This run uses the IHP SG13G2 PDK with a modified .lib file. The gates' delay, capacitance and power values were changed, so the results differ from those of the original IHP SG13G2. The other PDK files (.lef, .gds, wire RC) are unchanged.

$ cat src/rtl/glow_xcr_pkg.sv
// Shared XCR-bus definitions for the timer responder: register offsets,
// CTRL/STAT bit positions and the default prescale-select width.
package glow_xcr_pkg;

  localparam int PS_W_DEF = 3;

  localparam logic [7:0] XCR_TMR_CTRL = 8'd0;
  localparam logic [7:0] XCR_TMR_STAT = 8'd1;
  localparam logic [7:0] XCR_TMR_RLDL = 8'd2;
  localparam logic [7:0] XCR_TMR_RLDH = 8'd3;
  localparam logic [7:0] XCR_TMR_CNTL = 8'd4;
  localparam logic [7:0] XCR_TMR_CNTH = 8'd5;

  localparam int CTRL_EN   = 0;
  localparam int CTRL_AUTO = 1;
  localparam int CTRL_IE   = 2;
  localparam int CTRL_PSEL = 3;

  localparam int STAT_OVF = 0;
  localparam int STAT_RUN = 1;

  // Offset is relative to the responder's base; wraps below base land far above CNTH.
  function automatic logic xcr_tmr_in_range(input logic [7:0] off);
    return off <= XCR_TMR_CNTH;
  endfunction

endpackage

$ cat src/rtl/xcr_timer_if.sv
// XCR bus between the core (master) and one timer responder (slave).
// Protocol: XCRcs is the request valid; the responder is always ready, so a
// write commits on the edge where XCRcs & XCRwe, and read data is valid in the
// same cycle XCRcs & !XCRwe is presented (no wait states, no stall path).
interface xcr_timer_if;
  logic       XCRcs;
  logic       XCRwe;
  logic [7:0] XCRa;
  logic [7:0] XCRo;
  logic [7:0] XCRi;
  logic       irq;

  modport master (output XCRcs, output XCRwe, output XCRa, output XCRo,
                  input XCRi, input irq);
  modport slave  (input XCRcs, input XCRwe, input XCRa, input XCRo,
                  output XCRi, output irq);
endinterface

$ cat src/rtl/xcr_tmr_prescaler.sv
// Prescaler for the XCR timer: emits one tick every 2**psel enabled cycles.
// clr restarts the count and swallows a tick that would land on the same edge.
module xcr_tmr_prescaler #(
    parameter int PS_W = 3
) (
    input  logic            clk,
    input  logic            rst,
    input  logic            en,
    input  logic [PS_W-1:0] psel,
    input  logic            clr,
    output logic            tick
);

    localparam int PC_W = (1 << PS_W) - 1;
    localparam logic [PC_W-1:0] PC_ONE = 1;

    logic [PC_W-1:0] pcnt;
    logic [PC_W-1:0] limit;
    logic            at_max;

    assign limit  = ~({PC_W{1'b1}} << psel);
    assign at_max = (pcnt == limit);
    assign tick   = en & ~clr & at_max;

    always_ff @(posedge clk or negedge rst) begin
        if (!rst) begin
            pcnt <= '0;
        end else if (clr) begin
            pcnt <= '0;
        end else if (en) begin
            pcnt <= at_max ? '0 : pcnt + PC_ONE;
        end
    end

endmodule

$ cat src/rtl/xcr_timer.sv
// XCR-bus 16-bit down-counting timer with reload, one-shot mode, W1C overflow
// flag, coherent two-byte count read and a registered level interrupt.
module xcr_timer
    import glow_xcr_pkg::*;
#(
    parameter logic [7:0] BASE_ADDR = 8'h10,
    parameter int         PS_W      = PS_W_DEF
) (
    input logic        clk,
    input logic        rst,
    xcr_timer_if.slave xcr
);

    logic [7:0]      off;
    logic            hit, wr, rd;
    logic            wr_ctrl, wr_stat, wr_rldl, wr_rldh, rd_cntl;
    logic [PS_W-1:0] new_psel;
    logic            pre_clr, tick, zero, expire;

    logic            en, auto_rl, ie, ovf, irq_q;
    logic [PS_W-1:0] psel;
    logic [15:0]     rld, count;
    logic [7:0]      shadow;
    logic [7:0]      ctrl_rd, stat_rd, rdata;

    assign off      = xcr.XCRa - BASE_ADDR;
    assign hit      = xcr.XCRcs & xcr_tmr_in_range(off);
    assign wr       = hit & xcr.XCRwe;
    assign rd       = hit & ~xcr.XCRwe;
    assign wr_ctrl  = wr & (off == XCR_TMR_CTRL);
    assign wr_stat  = wr & (off == XCR_TMR_STAT);
    assign wr_rldl  = wr & (off == XCR_TMR_RLDL);
    assign wr_rldh  = wr & (off == XCR_TMR_RLDH);
    assign rd_cntl  = rd & (off == XCR_TMR_CNTL);
    assign new_psel = xcr.XCRo[CTRL_PSEL +: PS_W];

    // Restart the prescale phase on reload load, enable rising, or ratio change.
    assign pre_clr = wr_rldh |
                     (wr_ctrl & ((xcr.XCRo[CTRL_EN] & ~en) | (new_psel != psel)));

    xcr_tmr_prescaler #(.PS_W(PS_W)) u_prescaler (
        .clk  (clk),
        .rst  (rst),
        .en   (en),
        .psel (psel),
        .clr  (pre_clr),
        .tick (tick)
    );

    assign zero   = (count == 16'd0);
    assign expire = tick & zero;

    always_ff @(posedge clk or negedge rst) begin
        if (!rst) begin
            en      <= 1'b0;
            auto_rl <= 1'b0;
            ie      <= 1'b0;
            psel    <= '0;
            ovf     <= 1'b0;
            rld     <= '0;
            count   <= '0;
            shadow  <= '0;
            irq_q   <= 1'b0;
        end else begin
            if (wr_ctrl) begin
                en      <= xcr.XCRo[CTRL_EN];
                auto_rl <= xcr.XCRo[CTRL_AUTO];
                ie      <= xcr.XCRo[CTRL_IE];
                psel    <= new_psel;
            end else if (expire && !auto_rl) begin
                en <= 1'b0;
            end

            // Hardware set is ordered after the W1C so it wins on a shared edge.
            if (wr_stat && xcr.XCRo[STAT_OVF]) ovf <= 1'b0;
            if (expire)                        ovf <= 1'b1;

            if (wr_rldl) rld[7:0]  <= xcr.XCRo;
            if (wr_rldh) rld[15:8] <= xcr.XCRo;

            if (wr_rldh) begin
                count <= {xcr.XCRo, rld[7:0]};
            end else if (tick) begin
                if (!zero)       count <= count - 16'd1;
                else if (auto_rl) count <= rld;
            end

            // Latch the high byte with the low-byte read so a 16-bit read is coherent.
            if (rd_cntl) shadow <= count[15:8];

            irq_q <= ie & ovf;
        end
    end

    always_comb begin
        ctrl_rd                       = '0;
        ctrl_rd[CTRL_EN]              = en;
        ctrl_rd[CTRL_AUTO]            = auto_rl;
        ctrl_rd[CTRL_IE]              = ie;
        ctrl_rd[CTRL_PSEL +: PS_W]    = psel;
        stat_rd                       = '0;
        stat_rd[STAT_OVF]             = ovf;
        stat_rd[STAT_RUN]             = en;
    end

    always_comb begin
        rdata = '0;
        if (rd) begin
            case (off)
                XCR_TMR_CTRL: rdata = ctrl_rd;
                XCR_TMR_STAT: rdata = stat_rd;
                XCR_TMR_RLDL: rdata = rld[7:0];
                XCR_TMR_RLDH: rdata = rld[15:8];
                XCR_TMR_CNTL: rdata = count[7:0];
                XCR_TMR_CNTH: rdata = shadow;
                default:      rdata = '0;
            endcase
        end
    end

    assign xcr.XCRi = rdata;
    assign xcr.irq  = irq_q;

endmodule

$ cat src/flat_wrapper.sv
// flat-port wrapper written by rule: the top's interface ports become plain ports
module xcr_timer_flat import glow_xcr_pkg::*;
#(
    parameter logic [7:0] BASE_ADDR = 8'h10,
    parameter int         PS_W      = PS_W_DEF
)
  (clk, rst, xcr_XCRcs, xcr_XCRwe, xcr_XCRa, xcr_XCRo, xcr_XCRi, xcr_irq);
  xcr_timer_if xcr_i ();
  input logic clk;
  input logic rst;
  input wire logic [$bits(xcr_i.XCRcs)-1:0] xcr_XCRcs;
  input wire logic [$bits(xcr_i.XCRwe)-1:0] xcr_XCRwe;
  input wire logic [$bits(xcr_i.XCRa)-1:0] xcr_XCRa;
  input wire logic [$bits(xcr_i.XCRo)-1:0] xcr_XCRo;
  output wire logic [$bits(xcr_i.XCRi)-1:0] xcr_XCRi;
  output wire logic [$bits(xcr_i.irq)-1:0] xcr_irq;
  assign xcr_i.XCRcs = xcr_XCRcs;
  assign xcr_i.XCRwe = xcr_XCRwe;
  assign xcr_i.XCRa = xcr_XCRa;
  assign xcr_i.XCRo = xcr_XCRo;
  assign xcr_XCRi = xcr_i.XCRi;
  assign xcr_irq = xcr_i.irq;
  xcr_timer #(.BASE_ADDR(BASE_ADDR), .PS_W(PS_W)) u_core (.clk(clk), .rst(rst), .xcr(xcr_i));
endmodule
$ cat config.mk
export PLATFORM = ihp-sg13g2
export DESIGN_NAME = xcr_timer_flat
export DESIGN_NICKNAME = d
export VERILOG_FILES = /design/src/rtl/glow_xcr_pkg.sv /design/src/rtl/xcr_timer_if.sv /design/src/rtl/xcr_tmr_prescaler.sv /design/src/rtl/xcr_timer.sv /design/src/flat_wrapper.sv
export SDC_FILE = /design/constraint.sdc
export NUM_CORES = 1
export LEC_CHECK = 0
export BUFFER_PORTS_ARGS = -buffer_cell sg13g2_buf_2
export CAP_MARGIN = 10
export CORE_UTILIZATION = 50
export DETAILED_ROUTE_END_ITERATION = 6
export GPL_TIMING_DRIVEN = 0
export LIB_FILES = /design/modified/sg13g2_stdcell_typ_1p20V_25C.lib
export PLACE_DENSITY = 0.7
export SYNTH_ARGS = -nofsm -noshare
export SYNTH_HDL_FRONTEND = slang
export SYNTH_SLANG_ARGS = --single-unit
$ cat constraint.sdc
create_clock -name clk -period 3.8 [get_ports clk]
set_input_delay 0.19 -clock clk [delete_from_list [all_inputs] [get_ports clk]]
set_output_delay 0.19 -clock clk [all_outputs]
set_load 0.01 [all_outputs]
$ cat ihp-sg13g2_excerpts/config.mk
# Excerpt of ihp-sg13g2/config.mk
# A value set with ?= is a default, which the design's own settings replace.
export DONT_USE_CELLS += \
sg13g2_lgcp_1 \
sg13g2_sighold \
sg13g2_slgcp_1 \
sg13g2_dfrbp_2
export IO_PLACER_V ?= Metal2
export IO_PLACER_H ?= Metal3
export MIN_ROUTING_LAYER    ?= Metal2
export MAX_ROUTING_LAYER    ?= Metal5
$ cat ihp-sg13g2_excerpts/tech.lef
# Excerpt of ihp-sg13g2/lef/sg13g2_tech.lef
LAYER Metal2
  TYPE ROUTING ;
  DIRECTION VERTICAL ;
  PITCH 0.48 ;
  WIDTH 0.20 ;
END Metal2
LAYER Metal3
  TYPE ROUTING ;
  DIRECTION HORIZONTAL ;
  PITCH 0.42 ;
  WIDTH 0.20 ;
END Metal3
LAYER Metal4
  TYPE ROUTING ;
  DIRECTION VERTICAL ;
  PITCH 0.48 ;
  WIDTH 0.20 ;
END Metal4
LAYER Metal5
  TYPE ROUTING ;
  DIRECTION HORIZONTAL ;
  PITCH 0.42 ;
  WIDTH 0.20 ;
END Metal5
# Excerpt of ihp-sg13g2/lef/sg13g2_stdcell.lef
SITE CoreSite
  CLASS CORE ;
  SIZE 0.48 BY 3.78 ;
END CoreSite
$ cat ihp-sg13g2_excerpts/setRC.tcl
# Excerpt of ihp-sg13g2/setRC.tcl
# Resistance in kohm and capacitance in pF, per um of wire. Final timing uses extracted values instead.
set_layer_rc -layer Metal2 -resistance 2.53519E-03 -capacitance 1.69121E-04
set_layer_rc -layer Metal3 -resistance 1.54329E-03 -capacitance 1.82832E-04
set_layer_rc -layer Metal4 -resistance 6.31424E-04 -capacitance 1.66454E-04
set_layer_rc -layer Metal5 -resistance 6.84051E-04 -capacitance 8.57431E-05
set_wire_rc -signal -resistance 2.07259E-03 -capacitance 1.73072E-04
set_wire_rc -clock -resistance 2.48603E-03 -capacitance 1.44812E-04
$ cat ihp-sg13g2_excerpts/modified/cells.lib
/* Modified .lib (not the original IHP SG13G2 values) */
/* Excerpt of the modified library that the flow read. It holds, for a selection of cell families,
   the type with the most instances after synthesis of the first run. Some cells of the worst setup
   path after synthesis of the first run are included. Some of that path's arcs have their delay
   table, with only the index points near the path's slews and loads. Of an arc's conditions, only
   those that set its delay on the path are kept. Further tables are examples, with their first few
   index points only. Everything else is left out. */
/* /design/modified/sg13g2_stdcell_typ_1p20V_25C.lib (modified) */
library (sg13g2_stdcell_typ_1p20V_25C) {
  delay_model : table_lookup;
  capacitive_load_unit (1,pf);
  leakage_power_unit : "1pW";
  time_unit : "1ns";
  voltage_unit : "1V";
  nom_voltage : 1.2;
  power_lut_template (POWER_7x7ds1) {
    variable_1 : input_transition_time;
    variable_2 : total_output_net_capacitance;
  }
  lu_table_template (TIMING_DELAY_7x7ds1) {
    variable_1 : input_net_transition;
    variable_2 : total_output_net_capacitance;
  }
  power_lut_template (passive_POWER_7x1ds1) {
    variable_1 : input_transition_time;
  }
  cell (sg13g2_a21oi_2) {
    area : 14.5152;
    pin (Y) {
      direction : "output";
      function : "!((A1*A2)+B1)";
      max_capacitance : 0.6;
      timing () {
        related_pin : "A1";
        timing_sense : negative_unate;
        timing_type : combinational;
        cell_fall (TIMING_DELAY_7x7ds1) {
          index_1 ("0.0966, 0.174, 0.3294");
          index_2 ("0.001, 0.0468");
          values ( \
            "0.0522536, 0.144041", \
            "0.0661455, 0.174241", \
            "0.0852374, 0.222111" \
          );
        }
      }
    }
    pin (A1) {
      direction : "input";
      capacitance : 0.00447604;
    }
    pin (A2) {
      direction : "input";
      capacitance : 0.00468182;
    }
    pin (B1) {
      direction : "input";
      capacitance : 0.00434288;
    }
  }
  cell (sg13g2_a22oi_1) {
    area : 10.8486;
    cell_leakage_power : 172.193;
    pin (Y) {
      direction : "output";
      function : "!((A1*A2)+(B1*B2))";
      max_capacitance : 0.3;
    }
    pin (A1) {
      direction : "input";
      capacitance : 0.00238978;
    }
    pin (A2) {
      direction : "input";
      capacitance : 0.00238368;
    }
    pin (B1) {
      direction : "input";
      capacitance : 0.00233916;
    }
    pin (B2) {
      direction : "input";
      capacitance : 0.00232185;
    }
  }
  cell (sg13g2_and2_1) {
    area : 9.072;
    cell_leakage_power : 266.963;
    pin (X) {
      direction : "output";
      function : "(A*B)";
      max_capacitance : 0.3;
      timing () {
        related_pin : "A";
        timing_sense : positive_unate;
        timing_type : combinational;
        cell_rise (TIMING_DELAY_7x7ds1) {
          index_1 ("0.0186, 0.0966, 0.174");
          index_2 ("0.001, 0.0234, 0.039");
          values ( \
            "0.0563529, 0.11482, 0.151967", \
            "0.0837141, 0.143008, 0.180091", \
            "0.101669, 0.161666, 0.198941" \
          );
        }
      }
    }
    pin (A) {
      direction : "input";
      capacitance : 0.00289852;
    }
    pin (B) {
      direction : "input";
      capacitance : 0.00289118;
    }
  }
  cell (sg13g2_buf_1) {
    area : 7.2576;
    cell_leakage_power : 135.69;
    pin (X) {
      direction : "output";
      function : "A";
      max_capacitance : 0.3;
    }
    pin (A) {
      direction : "input";
      capacitance : 0.00244446;
    }
  }
  cell (sg13g2_buf_2) {
    area : 9.072;
    pin (X) {
      direction : "output";
      function : "A";
      max_capacitance : 0.6;
      timing () {
        related_pin : "A";
        timing_sense : positive_unate;
        timing_type : combinational;
        cell_fall (TIMING_DELAY_7x7ds1) {
          index_1 ("0.0186, 0.0966, 0.174");
          index_2 ("0.001, 0.0468");
          values ( \
            "0.0482277, 0.0968287", \
            "0.0768897, 0.126518", \
            "0.0957338, 0.146867" \
          );
        }
      }
    }
    pin (A) {
      direction : "input";
      capacitance : 0.0028288;
    }
  }
  cell (sg13g2_dfrbpq_1) {
    area : 48.9888;
    cell_leakage_power : 1357.97;
    pin (Q) {
      direction : "output";
      function : "IQ";
      max_capacitance : 0.3;
      timing () {
        related_pin : "CLK";
        timing_sense : non_unate;
        timing_type : rising_edge;
        cell_rise (TIMING_DELAY_7x7ds1) {
          index_1 ("0.0186, 0.0966, 0.174");
          index_2 ("0.001, 0.0234");
          values ( \
            "0.135991, 0.192754", \
            "0.168678, 0.225941", \
            "0.19101, 0.248168" \
          );
        }
      }
    }
    pin (CLK) {
      direction : "input";
      capacitance : 0.00229883;
      internal_power () {
        rise_power (passive_POWER_7x1ds1) {
          index_1 ("0.0186, 0.0966");
          values ( \
            "0.00718042, 0.00692933" \
          );
        }
      }
    }
    pin (D) {
      direction : "input";
      capacitance : 0.00117828;
    }
    pin (RESET_B) {
      direction : "input";
      capacitance : 0.00422193;
    }
    ff (IQ,IQN) {
      clear : "RESET_B'";
      clocked_on : "CLK";
      next_state : "D";
    }
  }
  cell (sg13g2_inv_1) {
    area : 5.4432;
    cell_leakage_power : 81.2741;
    pin (Y) {
      direction : "output";
      function : "!(A)";
      max_capacitance : 0.3;
      timing () {
        related_pin : "A";
        timing_sense : negative_unate;
        timing_type : combinational;
        cell_rise (TIMING_DELAY_7x7ds1) {
          index_1 ("0.0186, 0.0966");
          index_2 ("0.001, 0.0234");
          values ( \
            "0.0178913, 0.0738603", \
            "0.0346551, 0.11082" \
          );
        }
      }
    }
    pin (A) {
      direction : "input";
      capacitance : 0.00240866;
    }
  }
  cell (sg13g2_mux2_1) {
    area : 18.144;
    cell_leakage_power : 310.387;
    pin (X) {
      direction : "output";
      function : "(!S*A0)+(S*A1)";
      max_capacitance : 0.3;
      timing () {
        related_pin : "A0";
        timing_sense : positive_unate;
        timing_type : combinational;
        cell_rise (TIMING_DELAY_7x7ds1) {
          index_1 ("0.0186, 0.0966");
          index_2 ("0.001, 0.0234");
          values ( \
            "0.087094, 0.164946", \
            "0.126244, 0.204463" \
          );
        }
      }
      internal_power () {
        related_pin : "S";
        rise_power (POWER_7x7ds1) {
          index_1 ("0.0186, 0.0966");
          index_2 ("0.001, 0.0234");
          values ( \
            "0.00717065, 0.00747132", \
            "0.00709849, 0.00738392" \
          );
        }
      }
    }
    pin (A0) {
      direction : "input";
      capacitance : 0.00233566;
    }
    pin (A1) {
      direction : "input";
      capacitance : 0.00242307;
    }
    pin (S) {
      direction : "input";
      capacitance : 0.00424226;
    }
  }
  cell (sg13g2_nand2_1) {
    area : 7.2576;
    cell_leakage_power : 122.681;
    pin (Y) {
      direction : "output";
      function : "!(A*B)";
      max_capacitance : 0.3;
    }
    pin (A) {
      direction : "input";
      capacitance : 0.00222217;
    }
    pin (B) {
      direction : "input";
      capacitance : 0.00229315;
    }
  }
  cell (sg13g2_nand2b_1) {
    area : 9.072;
    pin (Y) {
      direction : "output";
      function : "!(!A_N*B)";
      max_capacitance : 0.3;
      timing () {
        related_pin : "A_N";
        timing_sense : positive_unate;
        timing_type : combinational;
        cell_fall (TIMING_DELAY_7x7ds1) {
          index_1 ("0.0186, 0.0966");
          index_2 ("0.001, 0.0234");
          values ( \
            "0.0820719, 0.207879", \
            "0.124264, 0.250848" \
          );
        }
      }
    }
    pin (A_N) {
      direction : "input";
      capacitance : 0.00172648;
    }
    pin (B) {
      direction : "input";
      capacitance : 0.00232953;
    }
  }
  cell (sg13g2_nor2_1) {
    area : 7.2576;
    cell_leakage_power : 99.5082;
    pin (Y) {
      direction : "output";
      function : "!(A+B)";
      max_capacitance : 0.3;
    }
    pin (A) {
      direction : "input";
      capacitance : 0.00249336;
    }
    pin (B) {
      direction : "input";
      capacitance : 0.00239363;
    }
  }
  cell (sg13g2_nor4_1) {
    area : 10.8864;
    pin (Y) {
      direction : "output";
      function : "!(A+B+C+D)";
      max_capacitance : 0.3;
      timing () {
        related_pin : "D";
        timing_sense : negative_unate;
        timing_type : combinational;
        cell_rise (TIMING_DELAY_7x7ds1) {
          index_1 ("0.0186, 0.0966");
          index_2 ("0.001, 0.0234");
          values ( \
            "0.102647, 0.490585", \
            "0.137866, 0.52727" \
          );
        }
      }
    }
    pin (A) {
      direction : "input";
      capacitance : 0.00244913;
    }
    pin (B) {
      direction : "input";
      capacitance : 0.00246246;
    }
    pin (C) {
      direction : "input";
      capacitance : 0.00243731;
    }
    pin (D) {
      direction : "input";
      capacitance : 0.00232272;
    }
  }
  cell (sg13g2_o21ai_1) {
    area : 9.072;
    cell_leakage_power : 338.129;
    pin (Y) {
      direction : "output";
      function : "!((A1+A2)*B1)";
      max_capacitance : 0.3;
      timing () {
        related_pin : "A1";
        timing_sense : negative_unate;
        timing_type : combinational;
        cell_rise (TIMING_DELAY_7x7ds1) {
          index_1 ("0.0186, 0.0966, 0.174");
          index_2 ("0.001, 0.0234, 0.039");
          values ( \
            "0.0648363, 0.216918, 0.321054", \
            "0.0924879, 0.248351, 0.352762", \
            "0.110467, 0.275252, 0.380045" \
          );
        }
      }
      internal_power () {
        related_pin : "B1";
        rise_power (POWER_7x7ds1) {
          index_1 ("0.0186, 0.0966, 0.174");
          index_2 ("0.001, 0.0234");
          values ( \
            "0.00162257, 0.00211461", \
            "0.00147563, 0.00188848", \
            "0.00161769, 0.00174989" \
          );
        }
      }
    }
    pin (A1) {
      direction : "input";
      capacitance : 0.00367499;
    }
    pin (A2) {
      direction : "input";
      capacitance : 0.00364125;
    }
    pin (B1) {
      direction : "input";
      capacitance : 0.0034985;
    }
  }
  cell (sg13g2_or3_1) {
    area : 12.7008;
    cell_leakage_power : 234.092;
    pin (X) {
      direction : "output";
      function : "(A+B+C)";
      max_capacitance : 0.3;
      timing () {
        related_pin : "B";
        timing_sense : positive_unate;
        timing_type : combinational;
        cell_fall (TIMING_DELAY_7x7ds1) {
          index_1 ("0.0186, 0.0966");
          index_2 ("0.001, 0.0234");
          values ( \
            "0.13195, 0.209187", \
            "0.16096, 0.238473" \
          );
        }
      }
    }
    pin (A) {
      direction : "input";
      capacitance : 0.00204944;
    }
    pin (B) {
      direction : "input";
      capacitance : 0.00199683;
    }
    pin (C) {
      direction : "input";
      capacitance : 0.00189843;
    }
  }
  cell (sg13g2_xnor2_1) {
    area : 14.5152;
    cell_leakage_power : 336.947;
    pin (Y) {
      direction : "output";
      function : "!(A^B)";
      max_capacitance : 0.3;
      timing () {
        related_pin : "B";
        timing_sense : positive_unate;
        timing_type : combinational;
        when : "A";
        cell_rise (TIMING_DELAY_7x7ds1) {
          index_1 ("0.174, 0.3294, 0.6408");
          index_2 ("0.001, 0.0234, 0.039");
          values ( \
            "0.108294, 0.169905, 0.208542", \
            "0.135131, 0.198964, 0.237416", \
            "0.172506, 0.242302, 0.280917" \
          );
        }
      }
    }
    pin (A) {
      direction : "input";
      capacitance : 0.00640884;
    }
    pin (B) {
      direction : "input";
      capacitance : 0.00580067;
    }
  }
}
# results with the modified .lib
== Cells and area after synthesis of the first run, for the excerpt's cell types ==
{| class="wikitable"
|+ Cells by type
! cell type !! number !! area (µm²)
|-
| dfrbpq_1 || 55 || 2,694.4
|-
| nor2_1 || 31 || 225.0
|-
| o21ai_1 || 28 || 254.0
|-
| inv_1 || 27 || 147.0
|-
| mux2_1 || 26 || 471.7
|-
| nand2_1 || 25 || 181.4
|-
| a22oi_1 || 21 || 227.8
|-
| and2_1 || 16 || 145.2
|-
| buf_1 || 12 || 87.1
|-
| xnor2_1 || 8 || 116.1
|-
| nand2b_1 || 7 || 63.5
|-
| or3_1 || 3 || 38.1
|-
| buf_2 || 3 || 27.2
|-
| a21oi_2 || 2 || 29.0
|-
| nor4_1 || 2 || 21.8
|-
| other types (19) || 93 || 1,099.5
|-
| all cells || 359 || 5,828.9
|}

== Worst setup path after synthesis of the first run, arc by arc ==
Ideal clock, no wire load.

* Path type: in2reg
* Input arrival: 0.1900 ns

{| class="wikitable"
|+ Arc by arc
! cell type !! arc !! edge in and out !! slew at the input (ns) !! output load (pF) !! arc delay (ns)
|-
| nand2b_1 || A_N to Y || fall to fall || 0.0000 || 0.0039 || 0.0881
|-
| or3_1 || B to X || fall to fall || 0.0493 || 0.0028 || 0.1495
|-
| buf_2 || A to X || fall to fall || 0.0347 || 0.0201 || 0.0745
|-
| nor4_2 || B to Y || fall to rise || 0.0345 || 0.0119 || 0.2549
|-
| a21oi_2 || A1 to Y || rise to fall || 0.2379 || 0.0138 || 0.1076
|-
| nor4_1 || D to Y || fall to rise || 0.0772 || 0.0058 || 0.2129
|-
| xnor2_1 || B to Y || rise to rise || 0.2405 || 0.0024 || 0.1238
|-
| nor2_1 || B to Y || rise to fall || 0.0776 || 0.0012 || 0.0556
|}

* Data arrival time: 1.2570 ns
* Data required time: 3.6933 ns
* Path slack: 2.4363 ns

# results with the modified .lib
==> results of run 1 <==
==> per-stage QoR <==
step	std cells	area, um2	util (%)
2_1_floorplan	359	5830	-
3_3_place_gp	385	6070	53.3
3_5_place_dp	405	6210	54.6
4_1_cts	415	6350	55.8
5_1_grt	415	6350	55.8
6_report	415	6350	55.8
==> flip-flops by register name, summed over array words and instances, names as in the netlist <==
name,flops
u_core.count,16
u_core.rld,16
u_core.shadow,8
u_core.u_prescaler.pcnt,7
u_core.psel,3
u_core.auto_rl,1
u_core.en,1
u_core.ie,1
u_core.ovf,1
u_core.xcr.irq,1
==> path summary, 6_finish.rpt <==
kind | from | end | slack [ps]
min in group asynchronous | rst | u_core.shadow[6]$_DFFE_PN0P_ | 330
worst min register to register | u_core.ie$_DFFE_PN0P_ | u_core.xcr.irq$_DFF_PN0_ | 250
worst max-delay path | u_core.count[1]$_DFFE_PN0P_ | u_core.count[14]$_DFFE_PN0P_ | 1820
worst min-delay path | xcr_XCRo[6] | u_core.rld[14]$_DFFE_PN0P_ | 180
max in group asynchronous | rst | u_core.count[15]$_DFFE_PN0P_ | 3080
worst max register to register | u_core.count[1]$_DFFE_PN0P_ | u_core.count[14]$_DFFE_PN0P_ | 1820
==> cell type report <==
| class | count | area [um2] |
|---|---|---|
| clock buffers | 10 | 138 |
| plain buffers | 17 | 152 |
| repair buffers | 46 | 381 |
| flip-flops and latches | 55 | 2690 |
| inverters | 27 | 147 |
| multi-input cells | 260 | 2840 |
| fillers | 632 | 5030 |
==> power by group <==
group	internal (mW)	switching, mW	total [mW]
logic	0.122	0.170	0.292
clock network	0.0760	0.113	0.190
registers	0.545	0.0332	0.578
total	0.743	0.317	1.06
==> cells in the mapped netlist <==
| cell | count | area share (%) |
|---|---|---|
| sg13g2_dfrbpq_1 | 55 | 46 |
| sg13g2_nor2_1 | 31 | 3.9 |
| sg13g2_o21ai_1 | 28 | 4.4 |
| sg13g2_inv_1 | 27 | 2.5 |
| sg13g2_mux2_1 | 26 | 8.1 |
| sg13g2_nand2_1 | 25 | 3.1 |
| sg13g2_a21oi_1 | 21 | 3.3 |
| sg13g2_a22oi_1 | 21 | 3.9 |
| sg13g2_and2_1 | 16 | 2.5 |
| sg13g2_nor3_1 | 13 | 2.0 |
| sg13g2_buf_1 | 12 | 1.5 |
| sg13g2_nand3_1 | 10 | 1.6 |
| sg13g2_a221oi_1 | 9 | 2.2 |
| sg13g2_nand4_1 | 9 | 1.7 |
| sg13g2_xnor2_1 | 8 | 2.0 |
| sg13g2_nand2b_1 | 7 | 1.1 |
| sg13g2_a21o_1 | 5 | 1.1 |
| sg13g2_nor2b_1 | 4 | 0.62 |
| sg13g2_buf_2 | 3 | 0.47 |
| sg13g2_nor3_2 | 3 | 0.84 |
| sg13g2_nor4_2 | 3 | 1.1 |
| sg13g2_or2_1 | 3 | 0.47 |
| sg13g2_or3_1 | 3 | 0.65 |
| sg13g2_a21oi_2 | 2 | 0.50 |
| sg13g2_mux4_1 | 2 | 1.3 |
| sg13g2_nand3b_1 | 2 | 0.44 |
| sg13g2_nor4_1 | 2 | 0.37 |
| sg13g2_or4_1 | 2 | 0.50 |
| sg13g2_xor2_1 | 2 | 0.50 |
| sg13g2_and2_2 | 1 | 0.19 |
| sg13g2_buf_4 | 1 | 0.25 |
| sg13g2_buf_8 | 1 | 0.40 |
| sg13g2_nand2_2 | 1 | 0.19 |
| sg13g2_nor2_2 | 1 | 0.19 |
==> critical path, delay by kind of cell (launching register included) <==
family	cells	cell delay, ps
flip-flops	1	180
buffers and inverters	3	290
AO/OA/AOI/OAI	1	230
AND/OR/NAND/NOR	6	1160
==> cells by family (layout without fill, tap and decap cells) <==
family | count (synthesis) | after routing | synth area share [%]
AO/OA/AOI/OAI | 86 | 86 | 15.4
XOR/XNOR | 10 | 10 | 2.49
multiplexers | 28 | 28 | 9.40
flip-flops | 55 | 55 | 46.2
AND/OR/NAND/NOR | 136 | 136 | 21.4
buffers and inverters | 44 | 100 | 5.14
==> placed cells by master, fill, tap and decap left out, drive strengths merged <==
| master | Yosys | routed |
|---|---|---|
| nand2 | 26 | 26 |
| nor2b | 4 | 4 |
| o21ai | 28 | 28 |
| xor2 | 2 | 2 |
| inv | 27 | 27 |
| a21o | 5 | 5 |
| nand4 | 9 | 9 |
| xnor2 | 8 | 8 |
| nor4 | 5 | 5 |
| or4 | 2 | 2 |
| or3 | 3 | 3 |
| a21oi | 23 | 23 |
| nor3 | 16 | 16 |
| or2 | 3 | 3 |
| a221oi | 9 | 9 |
| mux2 | 26 | 26 |
| buf | 17 | 73 |
| a22oi | 21 | 21 |
| nor2 | 32 | 32 |
| dfrbpq | 55 | 55 |
| nand3b | 2 | 2 |
| nand2b | 7 | 7 |
| mux4 | 2 | 2 |
| nand3 | 10 | 10 |
| and2 | 17 | 17 |
==> metal layers <==
layer   GRT usage [%]  vias to the layer above
Metal5              0                        -
Metal3           14.5                      119
Metal1              -                     1431
Metal4          0.182                        3
Metal2           20.7                     1352
==> impl_metrics.xml, run 1 <==
<?xml version="1.0" encoding="UTF-8"?>
<metrics>
  <group name="timing">
    <metric name="worst-slew-pin-transition" unit="ps">674</metric>
    <metric name="final_max_slew_viol_count" unit="">0</metric>
    <metric name="maxClockFrequency" unit="GHz">0.506</metric>
    <metric name="finalHoldViolCount" unit="">0</metric>
    <metric name="fanout_violations" unit="">0</metric>
    <metric name="worst_clock_skew" unit="ps">6.29</metric>
    <metric name="hold_ws" unit="ps">182</metric>
    <metric name="layout_worst_path_cycle_share" unit="%">52.1</metric>
    <metric name="final-setup-viol-count" unit="">0</metric>
    <metric name="fin_setup_tns" unit="ps">0</metric>
    <metric name="post-route-min-period" unit="ps">1980</metric>
    <metric name="unrepaired_setup_endpoints_after_global_routing" unit="">no</metric>
    <metric name="worst_slack" unit="ps">1820</metric>
    <metric name="slew_headroom" unit="%">73.1</metric>
  </group>
  <group name="synth">
    <metric name="netlist_instances" unit="">359</metric>
    <metric name="sequential_area_share_after_synthesis" unit="%">46.2</metric>
    <metric name="yosysUniqueCellTypes" unit="">34</metric>
    <metric name="mappedNetlistNets" unit="">379</metric>
    <metric name="post_synthesis_mean_instance_area" unit="um2">16.2</metric>
    <metric name="syn_area" unit="um2">5830</metric>
    <metric name="synth_seq_cells" unit="">55</metric>
    <metric name="ys_warn_count" unit="">1</metric>
  </group>
  <group name="clock_network">
    <metric name="cts.repair.resized" unit="">0</metric>
    <metric name="clockBufferDepth" unit="">2</metric>
    <metric name="sinks_on_the_clock_net" unit="">55</metric>
    <metric name="postCtsHoldBufs" unit="">0</metric>
    <metric name="clkSlewWorstSetupHoldPaths" unit="ps">40</metric>
    <metric name="cts_tree" unit="">done</metric>
    <metric name="post-cts-setup-buffers" unit="">0</metric>
    <metric name="cts_max_level" unit="">3</metric>
    <metric name="clockRootBuffer" unit="">sg13g2_buf_4</metric>
    <metric name="cts-buffers-inserted" unit="">9</metric>
    <metric name="clock_insertion_delay_at_the_later_pin_of_the_skew_report" unit="ps">180</metric>
  </group>
  <group name="critical_path">
    <metric name="worst_path_largest_cell_delay" unit="ps">290</metric>
    <metric name="cp-end-kind" unit="">flop</metric>
    <metric name="timing_worst_setup_path_type" unit="">flop to flop</metric>
    <metric name="crit_path_cell_trace" unit="">nor3_2 &gt; nand4_1 &gt; buf_4 &gt; nor2_2 &gt; a221oi_1 &gt; and2_2 &gt; buf_8 &gt; buf_1 &gt; nand2_1 &gt; nand3_1</metric>
    <metric name="critPathArrivalTime" unit="ps">2040</metric>
    <metric name="r2r_worst_path_depth" unit="">10</metric>
    <metric name="start_kind" unit="">flop</metric>
    <metric name="crit_required" unit="ps">3860</metric>
    <metric name="critical_path_s_slowest_cell" unit="">sg13g2_nor3_2</metric>
    <metric name="critical_path_peak_fanout" unit="">8</metric>
  </group>
  <group name="cells_and_area">
    <metric name="nNetsFinal" unit="">436</metric>
    <metric name="final_layout_size_suffix_gt1_share" unit="%">12.3</metric>
    <metric name="diodes" unit="">0</metric>
    <metric name="area_growth_syn_to_layout" unit="%">8.90</metric>
  </group>
  <group name="floorplan">
    <metric name="start_util" unit="%">51.2</metric>
    <metric name="number_of_well_taps" unit="">0</metric>
    <metric name="die_height" unit="um">143</metric>
    <metric name="fp.coreArea" unit="um2">11400</metric>
    <metric name="chipWidth" unit="um">143</metric>
    <metric name="fp-row-count" unit="">28</metric>
    <metric name="design.die.area" unit="um2">20400</metric>
    <metric name="boundaryPins" unit="">29</metric>
  </group>
  <group name="routing">
    <metric name="avgViaCountPerCell" unit="">7.00</metric>
    <metric name="drc_errors" unit="">0</metric>
    <metric name="drt.antenna.violating_nets" unit="">0</metric>
    <metric name="routed_wire_length_per_instance" unit="um">29.9</metric>
    <metric name="route.metal4.wl" unit="um">816</metric>
    <metric name="wl_metal3" unit="um">5830</metric>
    <metric name="detail_route.iter0.violations" unit="">213</metric>
    <metric name="total_routed_length" unit="um">12400</metric>
    <metric name="detail_route.first_pass.iterations" unit="">4</metric>
    <metric name="top_layer" unit="">Metal5</metric>
    <metric name="num_vias" unit="">2905</metric>
    <metric name="drt-metal2-wl" unit="um">5760</metric>
  </group>
  <group name="hold_path">
    <metric name="hold_path_class" unit="">input port to flop</metric>
    <metric name="whs_path_depth" unit="">3</metric>
  </group>
  <group name="grt">
    <metric name="maximum_number_of_pins_on_one_net_before_global_route_repair" unit="">9</metric>
    <metric name="globalRouteTotalUtil" unit="%">8.67</metric>
    <metric name="grt_antenna_before_repair" unit="">0</metric>
    <metric name="grt_first_pass_wirelength" unit="um">19500</metric>
    <metric name="via_count_of_the_first_global_routing_pass" unit="">2913</metric>
    <metric name="grt_remaining_overflow" unit="">0</metric>
  </group>
  <group name="flow_run">
    <metric name="maxCapViolCount" unit="">0</metric>
  </group>
  <group name="pwr">
    <metric name="power.total" unit="mW">1.06</metric>
    <metric name="vdd_drop_max" unit="V">0.00200</metric>
    <metric name="power_density" unit="nW/um2">167</metric>
    <metric name="power.static_leakage" unit="nW">553</metric>
  </group>
  <group name="placement">
    <metric name="post_detailed_placement_half_perimeter_wirelength" unit="um">9560</metric>
    <metric name="worst_slack_after_detailed_placement" unit="ps">1890</metric>
    <metric name="routabilityCongestion" unit="">0.516</metric>
    <metric name="placement.io_buffers" unit="">26</metric>
  </group>
  <group name="outcome">
    <metric name="run_status" unit="">complete, no violations</metric>
  </group>
</metrics>
Note: power is estimated with default switching activity, not from simulation.
==> run 2, diff against run 1 <==
ABC_AREA = 1   (was default)
PLACE_DENSITY = 0.73   (was 0.7)
clock period = 1.6 ns   (was 3.8 ns; I/O delays follow)
# results with the modified .lib
==> impl_metrics.xml, run 2 <==
<?xml version="1.0" encoding="UTF-8"?>
<metrics>
  <group name="outcome">
    <metric name="run_status" unit="">finished, violations left</metric>
    <metric name="violations" unit="">negative setup slack</metric>
  </group>
  <group name="pwr">
    <metric name="power_density" unit="nW/um2">362</metric>
    <metric name="power_switching_share" unit="%">29.7</metric>
    <metric name="power.total" unit="mW">2.64</metric>
    <metric name="vdd_drop_max" unit="V">0.00659</metric>
    <metric name="power_frac_seq" unit="%">51.4</metric>
    <metric name="clkPwrFrac" unit="%">18.4</metric>
    <metric name="power.net_switching" unit="uW">785</metric>
    <metric name="power.static_leakage" unit="nW">464</metric>
    <metric name="comb_power_share" unit="%">30.1</metric>
    <metric name="power_report.internal_total" unit="mW">1.85</metric>
  </group>
  <group name="critical_path">
    <metric name="cp-end-kind" unit="">flop</metric>
    <metric name="worst_setup_path_endpoint" unit="">u_core.count[13]$_DFFE_PN0P_</metric>
    <metric name="critical_path_peak_fanout" unit="">2</metric>
    <metric name="r2r_worst_path_depth" unit="">16</metric>
    <metric name="timing_worst_setup_path_type" unit="">flop to flop</metric>
    <metric name="timing.reg2reg.setup_slack" unit="ps">-260</metric>
    <metric name="crit_start" unit="">u_core.count[1]$_DFFE_PN0P_</metric>
    <metric name="critPathArrivalTime" unit="ps">1930</metric>
    <metric name="r2r_startpoint" unit="">u_core.count[1]$_DFFE_PN0P_</metric>
    <metric name="r2r-end" unit="">u_core.count[13]$_DFFE_PN0P_</metric>
    <metric name="start_kind" unit="">flop</metric>
    <metric name="crit_required" unit="ps">1680</metric>
  </group>
  <group name="timing">
    <metric name="fanout_violations" unit="">0</metric>
    <metric name="finalHoldViolCount" unit="">0</metric>
    <metric name="unrepaired_setup_endpoints_after_global_routing" unit="">yes</metric>
    <metric name="final-setup-viol-count" unit="">18</metric>
    <metric name="worst_clock_skew" unit="ps">7.25</metric>
    <metric name="maxClockFrequency" unit="GHz">0.538</metric>
    <metric name="slew_headroom" unit="%">88.9</metric>
    <metric name="worst-slew-pin-transition" unit="ps">279</metric>
    <metric name="post-route-min-period" unit="ps">1860</metric>
    <metric name="hold_ws" unit="ps">44.2</metric>
    <metric name="layout_worst_path_cycle_share" unit="%">116</metric>
    <metric name="final_max_slew_viol_count" unit="">0</metric>
    <metric name="worst_slack" unit="ps">-258</metric>
  </group>
  <group name="floorplan">
    <metric name="design.die.area" unit="um2">20300</metric>
    <metric name="fp-row-count" unit="">28</metric>
    <metric name="number_of_well_taps" unit="">0</metric>
    <metric name="die_height" unit="um">142</metric>
    <metric name="boundaryPins" unit="">29</metric>
    <metric name="fp.coreArea" unit="um2">11300</metric>
    <metric name="chipWidth" unit="um">142</metric>
    <metric name="start_util" unit="%">50.9</metric>
  </group>
  <group name="routing">
    <metric name="wl_metal3" unit="um">5990</metric>
    <metric name="total_routed_length" unit="um">15000</metric>
    <metric name="avgViaCountPerCell" unit="">6.39</metric>
    <metric name="drt-metal2-wl" unit="um">7140</metric>
    <metric name="num_vias" unit="">3590</metric>
    <metric name="drt.antenna.violating_nets" unit="">0</metric>
    <metric name="routed_wire_length_per_instance" unit="um">26.7</metric>
    <metric name="detail_route.iter0.violations" unit="">400</metric>
    <metric name="detail_route.first_pass.iterations" unit="">4</metric>
    <metric name="drc_errors" unit="">0</metric>
    <metric name="route.metal4.wl" unit="um">1830</metric>
  </group>
  <group name="grt">
    <metric name="maximum_number_of_pins_on_one_net_before_global_route_repair" unit="">9</metric>
    <metric name="grt_remaining_overflow" unit="">0</metric>
    <metric name="grt_antenna_before_repair" unit="">0</metric>
    <metric name="globalRouteTotalUtil" unit="%">10.3</metric>
    <metric name="grt_first_pass_wirelength" unit="um">22800</metric>
    <metric name="via_count_of_the_first_global_routing_pass" unit="">3496</metric>
  </group>
  <group name="clock_network">
    <metric name="postCtsHoldBufs" unit="">0</metric>
    <metric name="clock_insertion_delay_at_the_later_pin_of_the_skew_report" unit="ps">190</metric>
    <metric name="cts_tree" unit="">done</metric>
    <metric name="clockBufferDepth" unit="">2</metric>
    <metric name="cts_max_level" unit="">3</metric>
    <metric name="cts-buffers-inserted" unit="">9</metric>
    <metric name="sinks_on_the_clock_net" unit="">55</metric>
    <metric name="clkSlewWorstSetupHoldPaths" unit="ps">40</metric>
    <metric name="clockRootBuffer" unit="">sg13g2_buf_4</metric>
  </group>
  <group name="flow_run">
    <metric name="maxCapViolCount" unit="">0</metric>
  </group>
  <group name="cells_and_area">
    <metric name="diodes" unit="">0</metric>
    <metric name="register_area" unit="um2">2700</metric>
    <metric name="area_growth_syn_to_layout" unit="%">26.7</metric>
    <metric name="final_layout_size_suffix_gt1_share" unit="%">22.2</metric>
    <metric name="final_common_cell" unit="">sg13g2_buf_1</metric>
    <metric name="reg_top3" unit="">u_core.count (16), u_core.rld (16), u_core.shadow (8)</metric>
    <metric name="fillCellCount" unit="">601</metric>
    <metric name="mostFrequentLayoutCells" unit="">sg13g2_buf_1, sg13g2_inv_1, sg13g2_a21oi_1</metric>
    <metric name="postLayoutCoreUtil" unit="%">64.5</metric>
    <metric name="nNetsFinal" unit="">577</metric>
    <metric name="area_occupied_by_multi_input_gates" unit="um2">2770</metric>
  </group>
  <group name="synth">
    <metric name="yosysUniqueCellTypes" unit="">27</metric>
    <metric name="syn_area" unit="um2">5760</metric>
    <metric name="post_synthesis_mean_instance_area" unit="um2">13.7</metric>
    <metric name="synth.top_cells.by_count" unit="">sg13g2_a21oi_1, sg13g2_inv_1, sg13g2_nor2_1</metric>
    <metric name="ys_warn_count" unit="">1</metric>
    <metric name="synthDominantCellAreaShare" unit="%">46.7</metric>
    <metric name="synth_seq_cells" unit="">55</metric>
    <metric name="ys.flop_type" unit="">sg13g2_dfrbpq_1</metric>
    <metric name="netlist_instances" unit="">422</metric>
    <metric name="sequential_area_share_after_synthesis" unit="%">46.7</metric>
    <metric name="netlist.top_cell.by_area" unit="">sg13g2_dfrbpq_1</metric>
    <metric name="mappedNetlistNets" unit="">442</metric>
    <metric name="ys_top_cells_by_area" unit="">sg13g2_dfrbpq_1, sg13g2_a21oi_1, sg13g2_inv_1, sg13g2_nor2_1, sg13g2_nand2_1</metric>
  </group>
  <group name="hold_path">
    <metric name="hold_path_class" unit="">input port to flop</metric>
    <metric name="holdCritStartpoint" unit="">xcr_XCRo[6]</metric>
    <metric name="whs_path_depth" unit="">3</metric>
  </group>
  <group name="placement">
    <metric name="worst_slack_after_detailed_placement" unit="ps">-703</metric>
    <metric name="post_detailed_placement_half_perimeter_wirelength" unit="um">9890</metric>
    <metric name="routabilityCongestion" unit="">0.457</metric>
    <metric name="placement.io_buffers" unit="">28</metric>
  </group>
</metrics>
[run 2: how the worst min path moves through the flow]
stage	endpoint	slack [ps]
after detailed placement	u_core.rld[6]$_DFFE_PN0P_	230
after CTS	u_core.rld[6]$_DFFE_PN0P_	40
after global placement	u_core.rld[6]$_DFFE_PN0P_	230
after floorplan	u_core.auto_rl$_DFFE_PN0P_	160
after global routing	u_core.rld[6]$_DFFE_PN0P_	30
final	u_core.rld[6]$_DFFE_PN0P_	40
[run 2: critical path: stages (launching register included)]
cell and delay [ps]:
sg13g2_dfrbpq_2 170, sg13g2_nor2_2 100, sg13g2_nand4_1 150, sg13g2_buf_2 100, sg13g2_nor2_2 100, sg13g2_nand4_1 250, sg13g2_nor2_1 130, sg13g2_nand4_1 170
sg13g2_nor2_2 140, sg13g2_buf_1 70, sg13g2_buf_1 50, sg13g2_buf_1 50, sg13g2_buf_1 60, sg13g2_a21oi_1 50, sg13g2_inv_1 40, sg13g2_a21oi_2 40
sg13g2_o21ai_1 80
[run 2: stage by stage]
stage | instances | instance area, um2 | TNS (ps)
after floorplan | 422 | 5790 | -1190
after global placement | 450 | 6040 | -14730
after detailed placement | 470 | 6190 | -16160
after CTS | 554 | 7090 | -2630
after global routing | 562 | 7300 | -6240
final | 562 | 7300 | -3970
[run 2: cells by family (layout without fill, tap and decap cells)]
family,count (synthesis),in the layout,synth area share (%)
buffers and inverters,91,231,8.91
and+or+nand+nor,146,146,21.5
DFF,55,55,46.7
AOI/OAI and AO/OA,120,120,20.4
xor gates and xnor gates,10,10,2.52
[run 2: cell type report]
type / instances / area share (%)
multi-input cells: 276 / 38.0
flip-flops and latches: 55 / 37.0
repair buffers: 124 / 15.1
inverters: 82 / 6.41
clock buffers: 10 / 1.89
plain buffers: 9 / 1.17
clock inverters: 6 / 0.447
[run 2: layer usage]
metal	part of all wire [%]	vias to the layer above	GRT usage [%]
Metal2	48	1618	26.2
Metal4	12	2	2.33
Metal3	40	257	14.3
Metal5	0.10	-	0
Metal1	-	1713	-
[run 2: timing repair]
| action | CTS | global route |
|---|---|---|
| endpoints found under the hold margin | 0 | 0 |
| endpoints found under the setup margin | 33 | 36 |
| gates resized for setup | 45 | 40 |
| setup buffers | 72 | 19 |
| pin swaps | 20 | 23 |
[run 2: power groups by stage]
| stage | Sequential (mW) | Clock [mW] | Combinational, mW |
|---|---|---|---|
| after floorplan | 1.35 | 0 | 0.321 |
| final | 1.36 | 0.487 | 0.796 |
| after CTS | 1.35 | 0.496 | 0.693 |
| after global routing | 1.37 | 0.550 | 0.870 |
| after detailed placement | 1.37 | 0 | 0.471 |
| after global placement | 1.37 | 0 | 0.429 |
==> run 3, diff against run 2 <==
PLACE_DENSITY = 0.7   (was 0.73)
RECOVER_POWER = 100   (was default)
clock period = 1.8 ns   (was 1.6 ns; I/O delays follow)
# results with the modified .lib
==> impl_metrics.xml, run 3 (same netlist as run 2, synthesis figures left out) <==
<?xml version="1.0" encoding="UTF-8"?>
<metrics>
  <group name="floorplan">
    <metric name="fp.coreArea" unit="um2">11300</metric>
    <metric name="start_util" unit="%">50.9</metric>
    <metric name="fp-row-count" unit="">28</metric>
    <metric name="chipWidth" unit="um">142</metric>
    <metric name="design.die.area" unit="um2">20300</metric>
    <metric name="die_height" unit="um">142</metric>
    <metric name="number_of_well_taps" unit="">0</metric>
    <metric name="boundaryPins" unit="">29</metric>
  </group>
  <group name="cells_and_area">
    <metric name="layout_cells_excl_fill" unit="">517</metric>
    <metric name="area_growth_syn_to_layout" unit="%">19.6</metric>
    <metric name="mostFrequentLayoutCells" unit="">sg13g2_inv_1, sg13g2_a21oi_1, sg13g2_buf_1</metric>
    <metric name="nNetsFinal" unit="">538</metric>
    <metric name="fillCellCount" unit="">603</metric>
    <metric name="non_filler_cell_area_final" unit="um2">6890</metric>
    <metric name="reg_top3" unit="">u_core.count (16), u_core.rld (16), u_core.shadow (8)</metric>
    <metric name="final_layout_size_suffix_gt1_share" unit="%">16.8</metric>
    <metric name="final_common_cell" unit="">sg13g2_inv_1</metric>
    <metric name="diodes" unit="">0</metric>
  </group>
  <group name="timing">
    <metric name="final-setup-viol-count" unit="">4</metric>
    <metric name="layout_worst_path_cycle_share" unit="%">101</metric>
    <metric name="worst_clock_skew" unit="ps">4.93</metric>
    <metric name="fin_setup_tns" unit="ps">-36.5</metric>
    <metric name="hold_ws" unit="ps">50.2</metric>
    <metric name="final_max_slew_viol_count" unit="">0</metric>
    <metric name="worst_slack" unit="ps">-15.9</metric>
    <metric name="unrepaired_setup_endpoints_after_global_routing" unit="">yes</metric>
    <metric name="finalHoldViolCount" unit="">0</metric>
    <metric name="maxClockFrequency" unit="GHz">0.551</metric>
    <metric name="worst-slew-pin-transition" unit="ps">459</metric>
    <metric name="fanout_violations" unit="">0</metric>
    <metric name="post-route-min-period" unit="ps">1820</metric>
    <metric name="slew_headroom" unit="%">81.7</metric>
  </group>
  <group name="pwr">
    <metric name="power_switching_share" unit="%">28.1</metric>
    <metric name="power.total" unit="mW">2.27</metric>
    <metric name="vdd_drop_max" unit="V">0.00305</metric>
    <metric name="power.net_switching" unit="uW">637</metric>
    <metric name="power_frac_seq" unit="%">53.1</metric>
    <metric name="power_report.internal_total" unit="mW">1.63</metric>
    <metric name="power_density" unit="nW/um2">329</metric>
    <metric name="power.static_leakage" unit="nW">501</metric>
    <metric name="clkPwrFrac" unit="%">17.8</metric>
    <metric name="comb_power_share" unit="%">29.1</metric>
  </group>
  <group name="routing">
    <metric name="detail_route.iter0.violations" unit="">241</metric>
    <metric name="routed_wire_length_per_instance" unit="um">25.4</metric>
    <metric name="drc_errors" unit="">0</metric>
    <metric name="num_vias" unit="">3269</metric>
    <metric name="avgViaCountPerCell" unit="">6.32</metric>
    <metric name="total_routed_length" unit="um">13100</metric>
    <metric name="detail_route.first_pass.iterations" unit="">4</metric>
    <metric name="drt.antenna.violating_nets" unit="">0</metric>
  </group>
  <group name="clock_network">
    <metric name="cts_tree" unit="">done</metric>
    <metric name="clock_insertion_delay_at_the_later_pin_of_the_skew_report" unit="ps">180</metric>
    <metric name="clockRootBuffer" unit="">sg13g2_buf_4</metric>
    <metric name="cts_max_level" unit="">3</metric>
    <metric name="clockBufferDepth" unit="">2</metric>
    <metric name="cts-buffers-inserted" unit="">9</metric>
    <metric name="sinks_on_the_clock_net" unit="">55</metric>
    <metric name="clkSlewWorstSetupHoldPaths" unit="ps">40</metric>
  </group>
  <group name="grt">
    <metric name="grt_first_pass_wirelength" unit="um">20600</metric>
    <metric name="maximum_number_of_pins_on_one_net_before_global_route_repair" unit="">9</metric>
    <metric name="grt_remaining_overflow" unit="">0</metric>
    <metric name="grt_antenna_before_repair" unit="">0</metric>
    <metric name="globalRouteTotalUtil" unit="%">9.07</metric>
    <metric name="via_count_of_the_first_global_routing_pass" unit="">3244</metric>
  </group>
  <group name="flow_run">
    <metric name="maxCapViolCount" unit="">0</metric>
  </group>
  <group name="placement">
    <metric name="placedInstanceArea" unit="um2">6160</metric>
    <metric name="placement.io_buffers" unit="">28</metric>
    <metric name="post_detailed_placement_half_perimeter_wirelength" unit="um">9730</metric>
    <metric name="placed_cells" unit="">470</metric>
    <metric name="routabilityCongestion" unit="">0.456</metric>
  </group>
  <group name="outcome">
    <metric name="violations" unit="">negative setup slack</metric>
    <metric name="run_status" unit="">finished, violations left</metric>
  </group>
  <group name="critical_path">
    <metric name="cp-end-kind" unit="">flop</metric>
    <metric name="critical_path_peak_fanout" unit="">5</metric>
    <metric name="timing_worst_setup_path_type" unit="">flop to flop</metric>
    <metric name="crit_required" unit="ps">1880</metric>
    <metric name="critPathArrivalTime" unit="ps">1900</metric>
    <metric name="start_kind" unit="">flop</metric>
  </group>
  <group name="hold_path">
    <metric name="hold_path_class" unit="">input port to flop</metric>
  </group>
</metrics>
==> run 3: changes by cell type in the layout (fill, tap and decap cells not counted), moves of 2 or more <==
cell            delta
sg13g2_nand2_1     +6
sg13g2_buf_1      -23
sg13g2_and2_2      -2
sg13g2_nand2_2     -6
sg13g2_and2_1      +2
sg13g2_a21oi_1     +9
sg13g2_buf_2      -15
sg13g2_inv_2       -5
sg13g2_a21oi_2     -9
==> run 3: worst paths after layout <==
path	depth (start not counted)	to	slack, ps	start
worst max register to register	15	u_core.count[11]$_DFFE_PN0P_	-20	u_core.count[1]$_DFFE_PN0P_
worst min register to register	2	u_core.u_prescaler.pcnt[1]$_DFFE_PN0P_	250	u_core.u_prescaler.pcnt[1]$_DFFE_PN0P_
worst min-delay path	3	u_core.rld[10]$_DFFE_PN0P_	50	xcr_XCRo[2]
max in group asynchronous	4	u_core.count[8]$_DFFE_PN0P_	1170	rst
worst max-delay path	15	u_core.count[11]$_DFFE_PN0P_	-20	u_core.count[1]$_DFFE_PN0P_
min in group asynchronous	2	u_core.rld[15]$_DFFE_PN0P_	220	rst
==> run 3: power by group through the flow <==
stage | Sequential, mW | Combinational (mW) | Clock (mW)
after floorplan | 1.20 | 0.281 | 0
after global placement | 1.22 | 0.377 | 0
after detailed placement | 1.22 | 0.415 | 0
after CTS | 1.20 | 0.464 | 0.411
after global routing | 1.21 | 0.729 | 0.453
final | 1.20 | 0.660 | 0.405
==> run 3: layout make-up <==
type,count,area [um2],area share (%)
Inverter,82,452,6.55
Timing Repair Buffer,85,795,11.5
Multi-Input combinational cell,276,2710,39.3
Clock buffer,10,138,2.00
Sequential cell,55,2700,39.1
Buffer,9,99.8,1.45
==> run 3: stage by stage <==
stage          worst slack [ps]  utilization [%]
4_1_cts                    3.82             57.9
2_1_floorplan              49.3                -
6_report                  -15.9             60.8
3_3_place_gp               -505             53.1
3_5_place_dp               -560             54.4
5_1_grt                    -181             60.8
==> run 3: worst max-delay path: stages, from the launching register on <==
cell             delay [ps]
sg13g2_dfrbpq_2         170
sg13g2_nor2_2           110
sg13g2_nand4_1          140
sg13g2_buf_2            100
sg13g2_buf_8             60
sg13g2_nor3_2            90
sg13g2_nand4_1          160
sg13g2_buf_2            100
sg13g2_nor2b_2          120
sg13g2_nand4_1          140
sg13g2_buf_1             90
sg13g2_nor2b_2           90
sg13g2_buf_2             90
sg13g2_a21oi_2           80
sg13g2_o21ai_1          110
sg13g2_nand2_2           70
==> run 3: timing repair <==
action,CTS,global route
setup endpoints to repair,18,28
hold buffers,0,0
resized for setup,15,52
hold endpoints to repair,0,0
setup buffers,29,12
pin swaps,9,19
==> run 3: layer usage <==
metal	global-route usage (%)	up-vias	wire, um
Metal1	-	1620	-
Metal2	22.2	1517	6160
Metal3	14.1	123	5680
Metal4	1.04	9	1160
Metal5	0	-	118
